===== config.mk =====
export PLATFORM = asap7
export DESIGN_NAME = rotate_sequence_controller_flat
export DESIGN_NICKNAME = d
export VERILOG_FILES = /design/src/rtl/rotate_seq_pkg.sv /design/src/rtl/rotate_sequence_controller_if.sv /design/src/rtl/rotate_right_datapath.sv /design/src/rtl/rotate_sequence_controller.sv /design/src/flat_wrapper.sv
export SDC_FILE = /design/constraint.sdc
export NUM_CORES = 1
export LEC_CHECK = 0
export BUFFER_PORTS_ARGS = -buffer_cell BUFx4_ASAP7_75t_R
export CAP_MARGIN = 20
export CELL_PAD_IN_SITES_DETAIL_PLACEMENT = 1
export CELL_PAD_IN_SITES_GLOBAL_PLACEMENT = 1
export CORE_MARGIN = 1
export CORE_UTILIZATION = 39
export CORNER = WC
export DETAILED_ROUTE_END_ITERATION = 8
export HOLD_SLACK_MARGIN = 8.0
export PLACE_DENSITY_LB_ADDON = 0.1
export SYNTH_ARGS = -nofsm -noshare
export SYNTH_HDL_FRONTEND = slang
export SYNTH_SLANG_ARGS = --single-unit

===== constraint.sdc =====
# times in ps, capacitances in fF
create_clock -name clock -period 340 [get_ports clock]
set_input_delay 34 -clock clock [delete_from_list [all_inputs] [get_ports clock]]
set_output_delay 34 -clock clock [all_outputs]
set_load 1 [all_outputs]

===== src/rtl/rotate_seq_pkg.sv =====
// Shared types and default sizes for the
// rotate sequence controller slice.
package rotate_seq_pkg;

  localparam int DEF_WIDTH  = 5;
  localparam int DEF_STEP_W = 4;

  typedef enum logic [1:0] {
    S_IDLE  = 2'd0,
    S_SHIFT = 2'd1,
    S_DONE  = 2'd2
  } state_e;

endpackage


===== src/rtl/rotate_sequence_controller_if.sv =====
// Request/result bundle between a consumer
// and the rotate sequence controller.
interface rotate_sequence_controller_if
  import rotate_seq_pkg::*;
#(
  parameter int WIDTH  = DEF_WIDTH,
  parameter int STEP_W = DEF_STEP_W
);

  logic              start;
  logic [WIDTH-1:0]  pattern;
  logic [STEP_W-1:0] steps;
  logic              serial_in;
  logic              abort;
  logic              ack;
  logic [WIDTH-1:0]  q;
  logic              out;
  logic              busy;
  logic              done;
  logic              aborted;
  logic [STEP_W-1:0] remaining;

  modport master (
    output start, pattern, steps,
    output serial_in, abort, ack,
    input  q, out, busy, done,
    input  aborted, remaining
  );

  modport slave (
    input  start, pattern, steps,
    input  serial_in, abort, ack,
    output q, out, busy, done,
    output aborted, remaining
  );

endinterface


===== src/rtl/rotate_right_datapath.sv =====
// Loadable right-rotate register with
// serial_in ORed into the MSB feedback.
module rotate_right_datapath
  import rotate_seq_pkg::*;
#(
  parameter int WIDTH = DEF_WIDTH
) (
  input  logic             clock,
  input  logic             clear,
  input  logic             load,
  input  logic             shift_en,
  input  logic             serial_in,
  input  logic [WIDTH-1:0] load_val,
  output logic [WIDTH-1:0] q
);

  logic [WIDTH-1:0] q_q;
  logic [WIDTH-1:0] q_d;

  // load wins over shift; otherwise hold
  always_comb begin
    q_d = q_q;
    if (load) begin
      q_d = load_val;
    end else if (shift_en) begin
      q_d = {q_q[0] | serial_in,
             q_q[WIDTH-1:1]};
    end
  end

  // register with synchronous active-low clear
  always_ff @(posedge clock) begin
    if (!clear) begin
      q_q <= '0;
    end else begin
      q_q <= q_d;
    end
  end

  assign q = q_q;

endmodule


===== src/rtl/rotate_sequence_controller.sv =====
// Sequencer: load a pattern, rotate it right
// N times (or until abort), hold until ack.
module rotate_sequence_controller
  import rotate_seq_pkg::*;
#(
  parameter int WIDTH  = DEF_WIDTH,
  parameter int STEP_W = DEF_STEP_W
) (
  input logic clock,
  input logic clear,
  rotate_sequence_controller_if.slave bus
);

  state_e            state_q;
  state_e            state_d;
  logic [STEP_W-1:0] rem_q;
  logic [STEP_W-1:0] rem_d;
  logic              aborted_q;
  logic              aborted_d;
  logic              load;
  logic              shift_en;
  logic [WIDTH-1:0]  q;

  // next-state, counter and datapath controls
  always_comb begin
    state_d   = state_q;
    rem_d     = rem_q;
    aborted_d = aborted_q;
    load      = 1'b0;
    shift_en  = 1'b0;
    unique case (1'b1)
      (state_q == S_IDLE): begin
        if (bus.start) begin
          load      = 1'b1;
          rem_d     = bus.steps;
          aborted_d = 1'b0;
          state_d   = (bus.steps != '0)
                    ? S_SHIFT : S_DONE;
        end
      end
      (state_q == S_SHIFT): begin
        if (bus.abort) begin
          aborted_d = 1'b1;
          state_d   = S_DONE;
        end else begin
          shift_en = 1'b1;
          if (rem_q != '0) begin
            rem_d = rem_q - STEP_W'(1);
          end
          if (rem_q <= STEP_W'(1)) begin
            state_d = S_DONE;
          end
        end
      end
      (state_q == S_DONE): begin
        if (bus.ack) begin
          state_d = S_IDLE;
        end
      end
      default: begin
        state_d = S_IDLE;
      end
    endcase
  end

  // control state with synchronous clear
  always_ff @(posedge clock) begin
    if (!clear) begin
      state_q   <= S_IDLE;
      rem_q     <= '0;
      aborted_q <= 1'b0;
    end else begin
      state_q   <= state_d;
      rem_q     <= rem_d;
      aborted_q <= aborted_d;
    end
  end

  rotate_right_datapath #(
    .WIDTH(WIDTH)
  ) u_dp (
    .clock    (clock),
    .clear    (clear),
    .load     (load),
    .shift_en (shift_en),
    .serial_in(bus.serial_in),
    .load_val (bus.pattern),
    .q        (q)
  );

  assign bus.q         = q;
  assign bus.out       = q[0];
  assign bus.busy      = (state_q == S_SHIFT);
  assign bus.done      = (state_q == S_DONE);
  assign bus.aborted   = aborted_q;
  assign bus.remaining = rem_q;

endmodule

===== src/flat_wrapper.sv =====
// flat-port wrapper written by rule: the top's interface ports become plain ports
module rotate_sequence_controller_flat import rotate_seq_pkg::*;
#(
  parameter int WIDTH  = DEF_WIDTH,
  parameter int STEP_W = DEF_STEP_W
)
  (clock, clear, bus_start, bus_pattern, bus_steps, bus_serial_in, bus_abort, bus_ack, bus_q, bus_out, bus_busy, bus_done, bus_aborted, bus_remaining);
  rotate_sequence_controller_if #(.WIDTH(WIDTH), .STEP_W(STEP_W)) bus_i ();
  input logic clock;
  input logic clear;
  input wire logic [$bits(bus_i.start)-1:0] bus_start;
  input wire logic [$bits(bus_i.pattern)-1:0] bus_pattern;
  input wire logic [$bits(bus_i.steps)-1:0] bus_steps;
  input wire logic [$bits(bus_i.serial_in)-1:0] bus_serial_in;
  input wire logic [$bits(bus_i.abort)-1:0] bus_abort;
  input wire logic [$bits(bus_i.ack)-1:0] bus_ack;
  output wire logic [$bits(bus_i.q)-1:0] bus_q;
  output wire logic [$bits(bus_i.out)-1:0] bus_out;
  output wire logic [$bits(bus_i.busy)-1:0] bus_busy;
  output wire logic [$bits(bus_i.done)-1:0] bus_done;
  output wire logic [$bits(bus_i.aborted)-1:0] bus_aborted;
  output wire logic [$bits(bus_i.remaining)-1:0] bus_remaining;
  assign bus_i.start = bus_start;
  assign bus_i.pattern = bus_pattern;
  assign bus_i.steps = bus_steps;
  assign bus_i.serial_in = bus_serial_in;
  assign bus_i.abort = bus_abort;
  assign bus_i.ack = bus_ack;
  assign bus_q = bus_i.q;
  assign bus_out = bus_i.out;
  assign bus_busy = bus_i.busy;
  assign bus_done = bus_i.done;
  assign bus_aborted = bus_i.aborted;
  assign bus_remaining = bus_i.remaining;
  rotate_sequence_controller #(.WIDTH(WIDTH), .STEP_W(STEP_W)) u_core (.clock(clock), .clear(clear), .bus(bus_i));
endmodule

* After elaboration in Yosys (flattened, before gate mapping)
Cells that the tools add are included.
W data, S select, Z words.
** Operators by class
- Eq/ne operators :: 8
- Bitwise logic cells :: 1
- Magnitude comparators :: 1
- $add $sub $neg :: 1
- Mux-type cells :: 19
- Reduce and logical (&&, ||, !) cells :: 8
** Operators with widths (count)
- $mux W4 :: 3
- $mux W2 :: 5
- $mux W5 :: 2
- $ne A2 B2 Y1 const B :: 4
- $pmux W4 S2 :: 1
- $reduce_bool A4 Y1 :: 2
- $mux W1 :: 6
- $pmux W2 S3 :: 1
- $reduce_and A3 Y1 :: 2
- $le A4 B1 Y1 const B :: 1
- $reduce_and A4 Y1 :: 1
- $reduce_bool A2 Y1 :: 2
- $sub A4 B1 Y4 const B :: 1
- $ne A3 B2 Y1 const B :: 1
- $eq A2 B1 Y1 const B :: 1
- $eq A2 B2 Y1 const B :: 1
- $logic_not A2 Y1 :: 1
- $ne A2 B1 Y1 const B :: 1
- $pmux W1 S2 :: 1
- $or A1 B1 Y1 :: 1
** Word-level totals
- Logic and storage cells :: 42
- Input bits :: 15
- Output and inout bits :: 13
- Register bits :: 12

* Longest topological paths before layout
Gate-level depths: netlist of run 1.
- Depth after elaboration :: 4
- Mapped depth :: 6
- Depth with buffers taken out :: 4

* Hierarchy
A second synthesis of run 1 with hierarchy kept.
** Unflattened totals
- Cells, all modules :: 96
- Area total of the unflattened synthesis :: 11.095 um^2
** By module, submodules not included
- rotate_sequence_controller :: seq. area each 2.041 um^2, instances 1, cells an instance 62, area an instance 7.217 um^2
- rotate_right_datapath :: seq. area each 1.458 um^2, instances 1, cells an instance 34, area an instance 3.878 um^2

* Least setup slack after synthesis of run 1
OpenSTA, ideal clock, no wires.
- Path type :: register to register
- From :: register u_core.state_q[0]
- To :: register u_core.rem_q[1] (netlist: u_core.bus.remaining[1])
- Required time :: 312.7 ps
- Slack :: 10.6 ps
- Buffers on the path :: 1
- Clock period less this slack :: 329.4 ps
- Arrival :: 302.1 ps
- Cell stages (with the launch flop) :: 6
- Cell sequence :: DFFHQNx1 -> INVx1 -> AND4x2 -> OR3x1 -> AO32x1 -> BUFx3
** Between the ends
- Cells in the longest elaborated chain, start to end :: 3
** RTL lines
- from (decl) :: RTL line rotate_sequence_controller.sv:14 : state_e state_q;
- from (signal assigned) :: RTL line rotate_sequence_controller.sv:73 : state_q <= state_d;
- $eq A2 B1 Y1 or $logic_not A2 Y1 (tied branches) :: RTL line rotate_sequence_controller.sv:41, rotate_sequence_controller.sv:32
- $ne A2 B1 Y1 (no line) (tied with other cells)
- $reduce_and A4 Y1 (no line)
- to (signal assigned) :: RTL line rotate_sequence_controller.sv:74 : rem_q <= rem_d;
- to (decl) :: RTL line rotate_sequence_controller.sv:16 : logic [STEP_W-1:0] rem_q;
Several ways; a longest one is shown, not always the timed one.
A chain may end at the register's enable or synchronous reset.

* Worst setup path after layout of run 1
- From :: register u_core.state_q[0]
- To :: register u_core.u_dp.q_q[4] (netlist: u_core.u_dp.q[4])
** Between the ends
- Cells in the longest elaborated chain, start to end :: 3
** RTL lines
- $eq A2 B1 Y1 or $logic_not A2 Y1 (tied branches) :: RTL line rotate_sequence_controller.sv:41, rotate_sequence_controller.sv:32
- $mux W1 :: RTL line rotate_sequence_controller.sv:31 : unique case (1'b1)
- $reduce_bool A2 Y1 (no line) or $mux W5 (tied branches)
- to (signal assigned) :: RTL line rotate_right_datapath.sv:36 : q_q <= q_d;
- to (decl) :: RTL line rotate_right_datapath.sv:17 : logic [WIDTH-1:0] q_q;
Several ways; a longest one is shown, not always the timed one.

==> summary.md, run 1 <==
| Metric | Value |
|---|---|
| Clock network power share | `0.192` |
| Clock H-tree levels | `1` |
| Worst slack at placement | `10.7 ps` |
| Total length of routed M3 wires | `~130 um` |
| Hold Violations, Final | `0` |
| Synth unique cells | `28` |
| Crit Path Category | `reg -> reg` |
| Share of the yosys chip area belonging to registers | `0.287` |
| Number of antenna cells inserted | `0` |
| Max-cap check violation count | `0` |
| Largest family of logic cells by synthesized area | `simple AND/OR/NAND/NOR gates` |
| Setup crit start kind | `register` |
| Compound-gate portion of the synthesized area | `0.253` |
| Count of buffers inserted at the top-level ports | `27` |
| # hold bufs at CTS | `0` |
| Internal power consumption | `approximately 81 uW` |
| Clock tree buffer depth | `2` |
| Vias after detailed routing | `between 900 and 1,000` |
| Net switching power figure | `about 38 uW` |
| Total setup violations reported at the end of the flow | `0` |
| Total number of nets in the final design | `between 150 and 200` |
| Cts bufs inserted | `3` |
| Layout Utilization | `0.537` |
| Number of synthesized register bits | `12` |
| Detail-routed net length per standard cell | `roughly 1.5 um` |
| RD Place Congestion | `~0.47` |
| Worst Hold Slack | `roughly 23 ps` |
| Slew at the pin closest to its max-slew limit | `around 110 ps` |
| Fill cell instance count of the final layout | `250` |
| Overall die height | `approximately 7.6 um` |
| Post-synthesis net count | `about 120` |
| Initial Util | `0.406` |
| Area fraction in and, or, nand and nor cells after synthesis | `0.284` |
| Capture instance of the worst register-to-register path | `u_core.u_dp.q[4]$_SDFFE_PN0P_` |
| Max Fanout on Critical Path | `8` |
| Via/cell ratio | `about 5.5` |
| Proportion of power drawn by combinational gates | `0.444` |
| Minimum clock period | `329 ps` |
| Final Slew Violations | `0` |
| Area of the core | `30.0 sq um` |
| Post-route clock period utilization | `0.966` |
| Placed Cells | `roughly 170` |
| Peak ir drop on the vdd network | `roughly 0.0032 V` |
| Total power after layout | `120 uW` |
| Horizontal die dimension | `about 7.6 um` |
| Filler-free cell count of the finished design | `~180` |
| Per-instance average area after synthesis | `roughly 0.12 sq um` |
| Top cell types by occurrence after synthesis | `INVx1_ASAP7_75t_R, DFFHQNx1_ASAP7_75t_R, AND2x2_ASAP7_75t_R` |
| Worst Path Required | `a little under 400 ps` |
| Pin count of the biggest net entering global routing | `15` |
| Io pins | `28` |
| Post-route M2 wirelength | `between 100 and 150 um` |
| Number of remaining DRC errors | `0` |
| Die area | `57.7 sq um` |
| Leakage | `about 220 nW` |
| Root Buffer | `BUFx2_ASAP7_75t_R` |
| Worst-case setup margin in the final layout | `between 10 and 15 ps` |
| Gate count of the mapped netlist | `104` |
| FMAX | `about 3000 MHz` |
| RSZ-0062 raised after global routing | `false` |
| Outcome | `finished clean` |
| Cell accounting for the most synthesized area | `DFFHQNx1_ASAP7_75t_R` |
| Register-to-Register Path Depth | `5` |
| Post-Synthesis Cell Area | `between 10 and 15 sq um` |
| Worst rel slew slack | `0.668` |
| DR iter-0 viols | `15` |
| Reg2reg setup slack | `around 11 ps` |
| Total number of yosys warnings | `1` |
| Predominant post-synthesis flop cell | `DFFHQNx1_ASAP7_75t_R` |
| Worst-Skew Late Latency | `61 ps` |
| Area of the multi-input gates | `roughly 6.6 sq um` |
| Clock slew at the register clock pins of the worst setup and hold paths | `between 30 and 40 ps` |
| FF/Latch Area | `roughly 3.5 sq um` |
| Vias in the first global route | `slightly below 1,000` |
| Crit Reg-Reg Startpoint | `u_core.state_q[0]$_SDFFE_PN0P_` |
| Ys async rst share | `0` |
| Number of core rows | `20` |
| Layout area overhead | `32.1%` |
| First-pass GRT wire length | `around 430 um` |
| Arr. time, crit path | `between 300 and 400 ps` |
| Sum Neg Setup Slack | `0 ps` |
| Post-route antenna net violation count | `0` |
| Power share of the sequential group | `0.364` |
| Overall overflow remaining after global route | `0` |
| Post-synthesis xor/xnor area fraction | `0` |
| Post-synthesis adder-cell area fraction | `0` |
| Most used standard cell by instance count after synthesis | `INVx1_ASAP7_75t_R` |
| Number of sinks handled by clock tree synthesis | `12` |
| Half-perimeter wire length after detailed placement | `between 200 and 250 um` |
| Overall Global Routing Usage | `0.0564` |
| Proportion of layout cells with a drive suffix above 1 | `0.526` |
| CP endpoint kind | `register` |
| Max Clock Skew | `between 4 and 5 ps` |
| Yosys top cell area share | `0.287` |
| Power density of the placed cells | `between 7000 and 8000 nW/um^2` |
| Endpoint with the worst hold slack | `u_core.bus.remaining[0]$_SDFFE_PN0P_` |
| Startpoint of the worst hold path | `clear` |
| Cell Area, Placed | `between 15 and 20 sq um` |
| Total iterations of the first detailed-routing run | `2` |
| Sw frac | `0.320` |
| Post-route cell area | `~16 sq um` |
| Synth top area cells | `DFFHQNx1_ASAP7_75t_R, INVx1_ASAP7_75t_R, AND2x2_ASAP7_75t_R` |
| M4 WL | `around 14 um` |
| Final routed wirelength across all metal layers | `between 200 and 300 um` |
| CTS tree | `built` |
| Hold WC Path Type | `in -> reg` |
| Hold Path Stages | `2` |
[worst max-delay path, stage by stage, from the launching register on]
cell and delay [ps]:
DFFHQNx1_ASAP7_75t_R 99, BUFx3_ASAP7_75t_R 44, AND2x2_ASAP7_75t_R 35, OAI21x1_ASAP7_75t_R 55, AO21x1_ASAP7_75t_R 41, OA211x2_ASAP7_75t_R 38
[cell type report]
cell class,count,area share
inverters,17,0.0470
clock buffers,4,0.0208
flip-flops and latches,12,0.217
multi-input cells,64,0.410
repair buffers,40,0.232
well taps,40,0.0723
[how the worst max path moves through the flow]
stage / to / slack, ps / start / cells after the start
2_1_floorplan: u_core.bus.remaining[1]$_SDFFE_PN0P_ / 11 / u_core.state_q[0]$_SDFFE_PN0P_ / 5
3_3_place_gp: u_core.bus.remaining[0]$_SDFFE_PN0P_ / 18 / u_core.state_q[0]$_SDFFE_PN0P_ / 4
3_5_place_dp: u_core.bus.remaining[0]$_SDFFE_PN0P_ / 11 / u_core.state_q[0]$_SDFFE_PN0P_ / 4
4_1_cts: u_core.u_dp.q[4]$_SDFFE_PN0P_ / 5 / u_core.state_q[0]$_SDFFE_PN0P_ / 5
5_1_grt: u_core.u_dp.q[4]$_SDFFE_PN0P_ / 0.07 / u_core.state_q[0]$_SDFFE_PN0P_ / 5
6_report: u_core.u_dp.q[4]$_SDFFE_PN0P_ / 11 / u_core.state_q[0]$_SDFFE_PN0P_ / 5
[power groups by stage]
stage	combinational [mW]	clock (mW)	sequential (mW)
floorplan	0.0406	0	0.0454
CTS	0.0519	0.0236	0.0436
global placement	0.0498	0	0.0453
global route	0.0561	0.0244	0.0440
finish	0.0533	0.0230	0.0436
detailed placement	0.0500	0	0.0453
[metal layers]
| layer | up-vias | track usage | share of wire |
|---|---|---|---|
| M1 | 418 | - | - |
| M7 | - | 0 | 0 |
| M2 | 503 | 0.122 | 0.42 |
| M6 | 0 | 0 | 0 |
| M3 | 36 | 0.113 | 0.48 |
| M4 | 15 | 0.0235 | 0.054 |
| M5 | 0 | 0.0167 | 0.039 |
[state kept, by name, indices dropped and copies added, names as in the netlist]
name                  cells
u_core.u_dp.q             5
u_core.bus.remaining      4
u_core.state_q            2
u_core.bus.aborted        1
[what timing repair did]
action	4_1_cts	5_1_grt
pin swaps	0	1
setup endpoints to repair	2	6
endpoints found under the hold margin	0	0
setup buffers	2	4
gates resized for setup	3	2
[cell usage in the layout, fill, tap and decap left out, drive strengths merged]
cell type | Yosys | final
AND4 | 4 | 4
INV | 17 | 17
OR3 | 4 | 4
OAI22 | 1 | 1
BUF | 11 | 44
AOI211 | 2 | 2
NAND2 | 6 | 6
NOR2 | 5 | 5
OA21 | 6 | 6
AO32 | 2 | 2
OA211 | 6 | 6
DFFHQN | 12 | 12
AOI21 | 2 | 2
AO21 | 5 | 5
OR5 | 1 | 1
OAI21 | 2 | 2
AND3 | 7 | 7
AND2 | 8 | 8
AO33 | 1 | 1
OR4 | 2 | 2
[logic make-up (layout without fill, tap and decap cells)]
kind of cell	after synthesis	in the layout
simple gates	37	37
flops	12	12
buf+inv	28	61
compound gates	27	27
No activity file was read; power rests on OpenSTA's default activity.
==> run 2, diff against run 1 <==
--- a/config.mk
+++ b/config.mk
@@ -5,7 +5,7 @@
 export SDC_FILE = /design/constraint.sdc
 export NUM_CORES = 1
 export LEC_CHECK = 0
-export BUFFER_PORTS_ARGS = -buffer_cell BUFx4_ASAP7_75t_R
+export BUFFER_PORTS_ARGS = -buffer_cell BUFx2_ASAP7_75t_R
 export CAP_MARGIN = 20
 export CELL_PAD_IN_SITES_DETAIL_PLACEMENT = 1
 export CELL_PAD_IN_SITES_GLOBAL_PLACEMENT = 1
@@ -13,6 +13,7 @@
 export CORE_UTILIZATION = 39
 export CORNER = WC
 export DETAILED_ROUTE_END_ITERATION = 8
+export GPL_TIMING_DRIVEN = 0
 export HOLD_SLACK_MARGIN = 8.0
 export PLACE_DENSITY_LB_ADDON = 0.1
 export SYNTH_ARGS = -nofsm -noshare
==> run 2 against run 1 <==
Against the previous run: register-to-register slack worse by 9 ps; final cell count up 4.0%; core utilization up 1.6 points; clock power down 23%.
==> summary.md, run 2 (synthesized netlist as in run 1, its figures left out) <==
| Metric | Value |
|---|---|
| Outcome | `finished clean` |
| Clock slew at the register clock pins of the worst setup and hold paths | `35 ps (-5 ps)` |
| Horizontal die dimension | `7.59 um (unchanged)` |
| RD Place Congestion | `0.469 (-1.1%)` |
| Peak ir drop on the vdd network | `0.00364 V (+13%)` |
| Flip-flop count of the largest register after layout | `5 (unchanged)` |
| Total number of nets in the final design | `161 (+5.2%)` |
| Vias in the first global route | `1,036 (+4.1%)` |
| CTS tree | `built` |
| Root Buffer | `BUFx2_ASAP7_75t_R` |
| Hold WC Path Type | `in -> reg` |
| Power density of the placed cells | `7240 nW/um^2 (-2.7%)` |
| Fill cell instance count of the final layout | `248 (-0.80%)` |
| Worst Hold Slack | `29.8 ps (+7.08 ps)` |
| Delay of the slowest critical-path stage | `97 ps (-2 ps)` |
| Setup crit start kind | `register` |
| Cts bufs inserted | `3 (unchanged)` |
| Die area | `57.7 sq um (unchanged)` |
| Minimum clock period | `337 ps (+8.86 ps)` |
| Area of the core | `30.0 sq um (unchanged)` |
| Layout area overhead | `36.1%` |
| CP endpoint kind | `register` |
| Crit Reg-Reg Startpoint | `u_core.state_q[0]$_SDFFE_PN0P_` |
| Vias after detailed routing | `1,062 (+9.3%)` |
| Clock H-tree levels | `1 (unchanged)` |
| Leakage | `224 nW (+2.0%)` |
| Proportion of layout cells with a drive suffix above 1 | `0.549 (+0.0231)` |
| Origin of the worst setup path | `u_core.state_q[0]$_SDFFE_PN0P_` |
| FF/Latch Area | `3.50 sq um (unchanged)` |
| Number of core rows | `20 (unchanged)` |
| Max-cap check violation count | `0 (unchanged)` |
| Half-perimeter wire length after detailed placement | `211 um (+1.3%)` |
| Highest-count cells in the layout ignoring fill and taps | `BUFx2_ASAP7_75t_R, INVx1_ASAP7_75t_R, DFFHQNx1_ASAP7_75t_R, BUFx3_ASAP7_75t_R, AND2x2_ASAP7_75t_R` |
| Number of antenna cells inserted | `0 (unchanged)` |
| Number of remaining DRC errors | `0 (unchanged)` |
| FMAX | `2960 MHz (-2.6%)` |
| Worst slack at placement | `-11.4 ps (-22.1 ps)` |
| Crit Path Category | `reg -> reg` |
| Count of buffers inserted at the top-level ports | `27 (unchanged)` |
| Max Fanout on Critical Path | `6 (-2)` |
| Slew at the pin closest to its max-slew limit | `78.8 ps (-27.6 ps)` |
| Initial Util | `0.406 (unchanged)` |
| Crit-path cells | `BUFx12, BUFx12f, OR3x1, BUFx6f, AOI211x1, OA21x2` |
| Total setup violations reported at the end of the flow | `0 (unchanged)` |
| Detail-routed net length per standard cell | `1.52 um (+4.4%)` |
| Critical Path Slowest Stage Cell | `DFFHQNx1_ASAP7_75t_R` |
| Combined buffer and inverter count along the critical path | `3 (+2)` |
| Number of sinks handled by clock tree synthesis | `12 (unchanged)` |
| Clock tree buffer depth | `2 (unchanged)` |
| Worst-Skew Late Latency | `60 ps (about the same)` |
| Overall die height | `7.59 um (unchanged)` |
| Final routed wirelength across all metal layers | `280 um (+8.5%)` |
| Worst rel slew slack | `0.754 (+0.0864)` |
| Total iterations of the first detailed-routing run | `2 (unchanged)` |
| Io pins | `28 (unchanged)` |
| # hold bufs at CTS | `0 (unchanged)` |
| Worst Path Required | `383 ps (-3 ps)` |
| Max Clock Skew | `3.93 ps (-0.907 ps)` |
| Hold Violations, Final | `0 (unchanged)` |
| Worst-case setup margin in the final layout | `2.56 ps (-8.86 ps)` |
| RSZ-0062 raised after global routing | `true` |
| Post-route antenna net violation count | `0 (unchanged)` |
| Area of the multi-input gates | `6.68 sq um (+0.88%)` |
| Startpoint of the worst hold path | `bus_steps[0]` |
| Final Slew Violations | `0 (unchanged)` |
| DR iter-0 viols | `5 (-10)` |
| Pin count of the biggest net entering global routing | `11 (-4)` |
| Overall Global Routing Usage | `0.0610 (+0.00460)` |
| Kind of cell adding the most delay to the critical path | `buffers and inverters` |
| Most common cell after layout, fill and taps aside | `BUFx2_ASAP7_75t_R` |
| First-pass GRT wire length | `450 um (+5.6%)` |
| Arr. time, crit path | `380 ps (+6 ps)` |
| Post-route clock period utilization | `0.992 (+0.0261)` |
| Overall overflow remaining after global route | `0 (unchanged)` |
| Via/cell ratio | `5.77 (+5.1%)` |
==> run 2: stage by stage <==
stage	cells	utilization	total power [mW]	TNS [ps]	instance area, sq um
after global routing	184	0.553	0.125	-13.0	16.6
after global placement	171	0.511	0.0973	-16.7	15.3
after detailed placement	171	0.511	0.0978	-28.9	15.3
after floorplan	104	-	0.0860	0	12.2
final	184	0.553	0.120	0	16.6
after CTS	180	0.538	0.119	-28.8	16.2
==> run 2: worst register-to-register path, stage by stage (launching register included) <==
cell                  delay (ps)
DFFHQNx1_ASAP7_75t_R          97
BUFx12_ASAP7_75t_R            52
BUFx12f_ASAP7_75t_R           28
OR3x1_ASAP7_75t_R             55
BUFx6f_ASAP7_75t_R            33
AOI211x1_ASAP7_75t_R          20
OA21x2_ASAP7_75t_R            35
==> run 2: power by group <==
group / internal, mW / switching [mW]
Sequential: 0.0399 / 0.00443
Clock: 0.00709 / 0.0107
Combinational: 0.0338 / 0.0240
Total: 0.0807 / 0.0392
==> run 2: what timing repair did <==
item / CTS / global route
pin swaps: 3 / 9
resized for setup: 3 / 4
endpoints found under the setup margin: 4 / 9
setup buffers: 6 / 7
==> run 2: final timing paths <==
path	cells after the start	slack, ps	endpoint
setup / recovery	6	3	u_core.u_dp.q[2]$_SDFFE_PN0P_
hold / removal	3	30	u_core.bus.remaining[0]$_SDFFE_PN0P_
setup reg to reg	6	3	u_core.u_dp.q[2]$_SDFFE_PN0P_
hold reg to reg	2	106	u_core.bus.aborted$_SDFFE_PN0P_
==> run 2: layout make-up <==
class                           instances  share of cell area
Multi-Input combinational cell         64               0.402
Sequential cell                        12               0.211
Timing Repair Buffer                   40               0.197
Tap cell                               40              0.0702
Buffer                                  8              0.0606
Inverter                               17              0.0465
Clock buffer                            3              0.0132
==> run 2: layer usage <==
layer	global-route usage	routed length [um]	part of all wire	vias up
M4	0.0242	20	0.071	19
M1	-	-	-	433
M2	0.123	106	0.38	557
M6	0	0	0	0
M7	0	0	0	-
M3	0.124	141	0.50	53
M5	0.0277	12	0.043	0
==> run 3, diff against run 2 <==
--- a/config.mk
+++ b/config.mk
@@ -5,14 +5,14 @@
 export SDC_FILE = /design/constraint.sdc
 export NUM_CORES = 1
 export LEC_CHECK = 0
-export BUFFER_PORTS_ARGS = -buffer_cell BUFx2_ASAP7_75t_R
 export CAP_MARGIN = 20
 export CELL_PAD_IN_SITES_DETAIL_PLACEMENT = 1
 export CELL_PAD_IN_SITES_GLOBAL_PLACEMENT = 1
 export CORE_MARGIN = 1
-export CORE_UTILIZATION = 39
+export CORE_UTILIZATION = 41
 export CORNER = WC
 export DETAILED_ROUTE_END_ITERATION = 8
+export DONT_BUFFER_PORTS = 1
 export GPL_TIMING_DRIVEN = 0
 export HOLD_SLACK_MARGIN = 8.0
 export PLACE_DENSITY_LB_ADDON = 0.1
==> run 3 against run 2 <==
Against the previous run: critical path depth did not move; global-route usage fell by 0.24 points; core utilization fell by 2.5 points; sequential share of layout area rose by 2.9 points; clock power rose by 29%; setup slack got worse by 2.3 ps; final cell count fell by 15%; total power fell by 3.7%; clock skew rose by 0.12 ps; sequential cell count did not move; maximum frequency fell by 0.67%.
==> summary.md, run 3 (synthesized netlist as in run 1, its figures left out) <==
| Metric | Value |
|---|---|
| Endpoint with the worst hold slack | `u_core.bus.remaining[1]$_SDFFE_PN0P_` |
| Total length of routed M3 wires | `114 um (-19%)` |
| Detail-routed net length per standard cell | `1.66 um (+8.8%)` |
| Post-route cell area | `14.6 sq um (-12%)` |
| Crit Path Category | `reg -> reg` |
| Half-perimeter wire length after detailed placement | `198 um (-5.8%)` |
| Startpoint of the worst hold path | `bus_steps[1]` |
| Via/cell ratio | `6.10 (+5.7%)` |
| Layout Utilization | `0.528 (-0.0250)` |
| Hold Violations, Final | `0 (unchanged)` |
| CP endpoint kind | `register` |
| Peak ir drop on the vdd network | `0.00349 V (-4.0%)` |
| Horizontal die dimension | `7.46 um (-1.8%)` |
| Initial Util | `0.441 (+0.0342)` |
| Sum Neg Setup Slack | `0 ps (unchanged)` |
| Power density of the placed cells | `7910 nW/um^2 (+9.3%)` |
| Total iterations of the first detailed-routing run | `4 (+2)` |
| Setup crit start kind | `register` |
| Flip-flop count of the largest register after layout | `5 (unchanged)` |
| Final Slew Violations | `0 (unchanged)` |
| Overall overflow remaining after global route | `0 (unchanged)` |
| Slew at the pin closest to its max-slew limit | `81.7 ps (+2.95 ps)` |
| Max Clock Skew | `4.05 ps (+0.119 ps)` |
| Root Buffer | `BUFx2_ASAP7_75t_R` |
| Clock tree buffer depth | `2 (unchanged)` |
| Hold WC Path Type | `in -> reg` |
| Io pins | `28 (unchanged)` |
| Die area | `55.6 sq um (-3.6%)` |
| Pin count of the biggest net entering global routing | `11 (unchanged)` |
| Clock H-tree levels | `1 (unchanged)` |
| Crit Reg-Reg Startpoint | `u_core.state_q[0]$_SDFFE_PN0P_` |
| Arr. time, crit path | `388 ps (+8 ps)` |
| Total setup violations reported at the end of the flow | `0 (unchanged)` |
| Max-cap check violation count | `0 (unchanged)` |
| Post-route M2 wirelength | `105 um (-0.94%)` |
| Overall die height | `7.46 um (-1.8%)` |
| Max Fanout on Critical Path | `6 (unchanged)` |
| FMAX | `2940 MHz (-0.67%)` |
| Area of the core | `27.7 sq um (-7.8%)` |
| Worst Hold Slack | `11.3 ps (-18.5 ps)` |
| Top Layer Used | `M5` |
| Layout area overhead | `19.8%` |
| Proportion of layout cells with a drive suffix above 1 | `0.454 (-0.0948)` |
| RSZ-0062 raised after global routing | `true` |
| Number of remaining DRC errors | `0 (unchanged)` |
| Cts bufs inserted | `3 (unchanged)` |
| Leakage | `185 nW (-17%)` |
| Number of core rows | `19 (-5.0%)` |
| First-pass GRT wire length | `422 um (-6.2%)` |
| Total number of nets in the final design | `135 (-16%)` |
| Crit-path cells | `BUFx12, BUFx12f, OR3x1, NOR2x1, OA211x2, BUFx3` |
| Cell Area, Placed | `13.3 sq um (-13%)` |
| DR iter-0 viols | `28 (+23)` |
| Overall Global Routing Usage | `0.0586 (-0.00244)` |
| Worst Path Required | `389 ps (+6 ps)` |
| Number of sinks handled by clock tree synthesis | `12 (unchanged)` |
| Delay of the slowest critical-path stage | `103 ps (+6 ps)` |
| Vias after detailed routing | `958 (-9.8%)` |
| Final routed wirelength across all metal layers | `260 um (-7.1%)` |
| Reg2reg setup slack | `0.3 ps (-2 ps)` |
| Most common cell after layout, fill and taps aside | `INVx1_ASAP7_75t_R` |
| Hold Path Stages | `2 (-1)` |
| M4 WL | `26 um (+30%)` |
| Total power after layout | `116 uW (-3.7%)` |
| Minimum clock period | `340 ps (+2.28 ps)` |
| Capture instance of the worst register-to-register path | `u_core.state_q[0]$_SDFFE_PN0P_` |
| Count of buffers inserted at the top-level ports | `0 (-100%)` |
| Outcome | `finished clean` |
| Vias in the first global route | `954 (-7.9%)` |
| Worst-Skew Late Latency | `61 ps (about the same)` |
| CTS tree | `built` |
| Number of antenna cells inserted | `0 (unchanged)` |
| Post-route clock period utilization | `0.999 (+0.00672)` |
| RD Place Congestion | `0.493 (+5.1%)` |
| Post-route antenna net violation count | `0 (unchanged)` |
| Clock slew at the register clock pins of the worst setup and hold paths | `38 ps (+3 ps)` |
| Register-to-Register Path Depth | `6 (unchanged)` |
| Worst rel slew slack | `0.745 (-0.00920)` |
| Highest-count cells in the layout ignoring fill and taps | `INVx1_ASAP7_75t_R, BUFx2_ASAP7_75t_R, DFFHQNx1_ASAP7_75t_R, AND2x2_ASAP7_75t_R` |
| Critical Path Slowest Stage Cell | `DFFHQNx1_ASAP7_75t_R` |
## run 3: changes by cell type in the layout (fill, tap and decap cells not counted), sizes merged
cell  previous run  this run
BUF             51        26
## run 3: worst max-delay path, delay by kind of cell, from the launching register on
kind / cells / cell delay (ps)
flops: 1 / 103
compound gates: 1 / 39
simple gates: 2 / 79
buf+inv: 3 / 104
## run 3: power by group
group,switching [mW],internal [mW]
sequential,0.00467,0.0398
combinational,0.0210,0.0271
clock,0.0118,0.0112
## run 3: worst max-delay path by stage
stage	startpoint	to	slack [ps]	depth (start not counted)
CTS	u_core.state_q[0]$_SDFFE_PN0P_	u_core.state_q[0]$_SDFFE_PN0P_	-2	6
finish	u_core.state_q[0]$_SDFFE_PN0P_	u_core.state_q[0]$_SDFFE_PN0P_	0.3	6
global placement	u_core.state_q[0]$_SDFFE_PN0P_	u_core.bus.remaining[1]$_SDFFE_PN0P_	-7	5
detailed placement	u_core.state_q[0]$_SDFFE_PN0P_	u_core.bus.remaining[2]$_SDFFE_PN0P_	-13	5
floorplan	u_core.state_q[0]$_SDFFE_PN0P_	u_core.bus.remaining[1]$_SDFFE_PN0P_	11	5
global route	u_core.state_q[0]$_SDFFE_PN0P_	u_core.state_q[0]$_SDFFE_PN0P_	-7	6
## run 3: timing repair
action | CTS | global route
endpoints found under the setup margin | 4 | 9
endpoints found under the hold margin | 6 | 2
hold buffers | 6 | 1
cloned | 0 | 0
gates resized for setup | 3 | 5
setup buffers | 5 | 3
pin swaps | 4 | 8
## run 3: metrics by stage
stage	std cells	setup slack, ps
2_1_floorplan	104	10.6
3_3_place_gp	142	-7.34
3_5_place_dp	142	-13.5
4_1_cts	156	-2.21
5_1_grt	157	-6.89
6_report	157	0.278
## run 3: area by class of cell
type,instances,area (sq um)
inverter,17,0.773
tap,38,1.11
timing repair buffer,15,1.34
multi-input combinational,64,6.62
fill,205,13.1
buffer,7,0.948
clock buffer,4,0.335
sequential,12,3.50
## run 3: layer usage
metal,global-route usage,vias to the layer above
M1,-,382
M2,0.121,497
M3,0.111,61
M7,0,-
M4,0.0290,18
M5,0.0266,0
M6,0,0
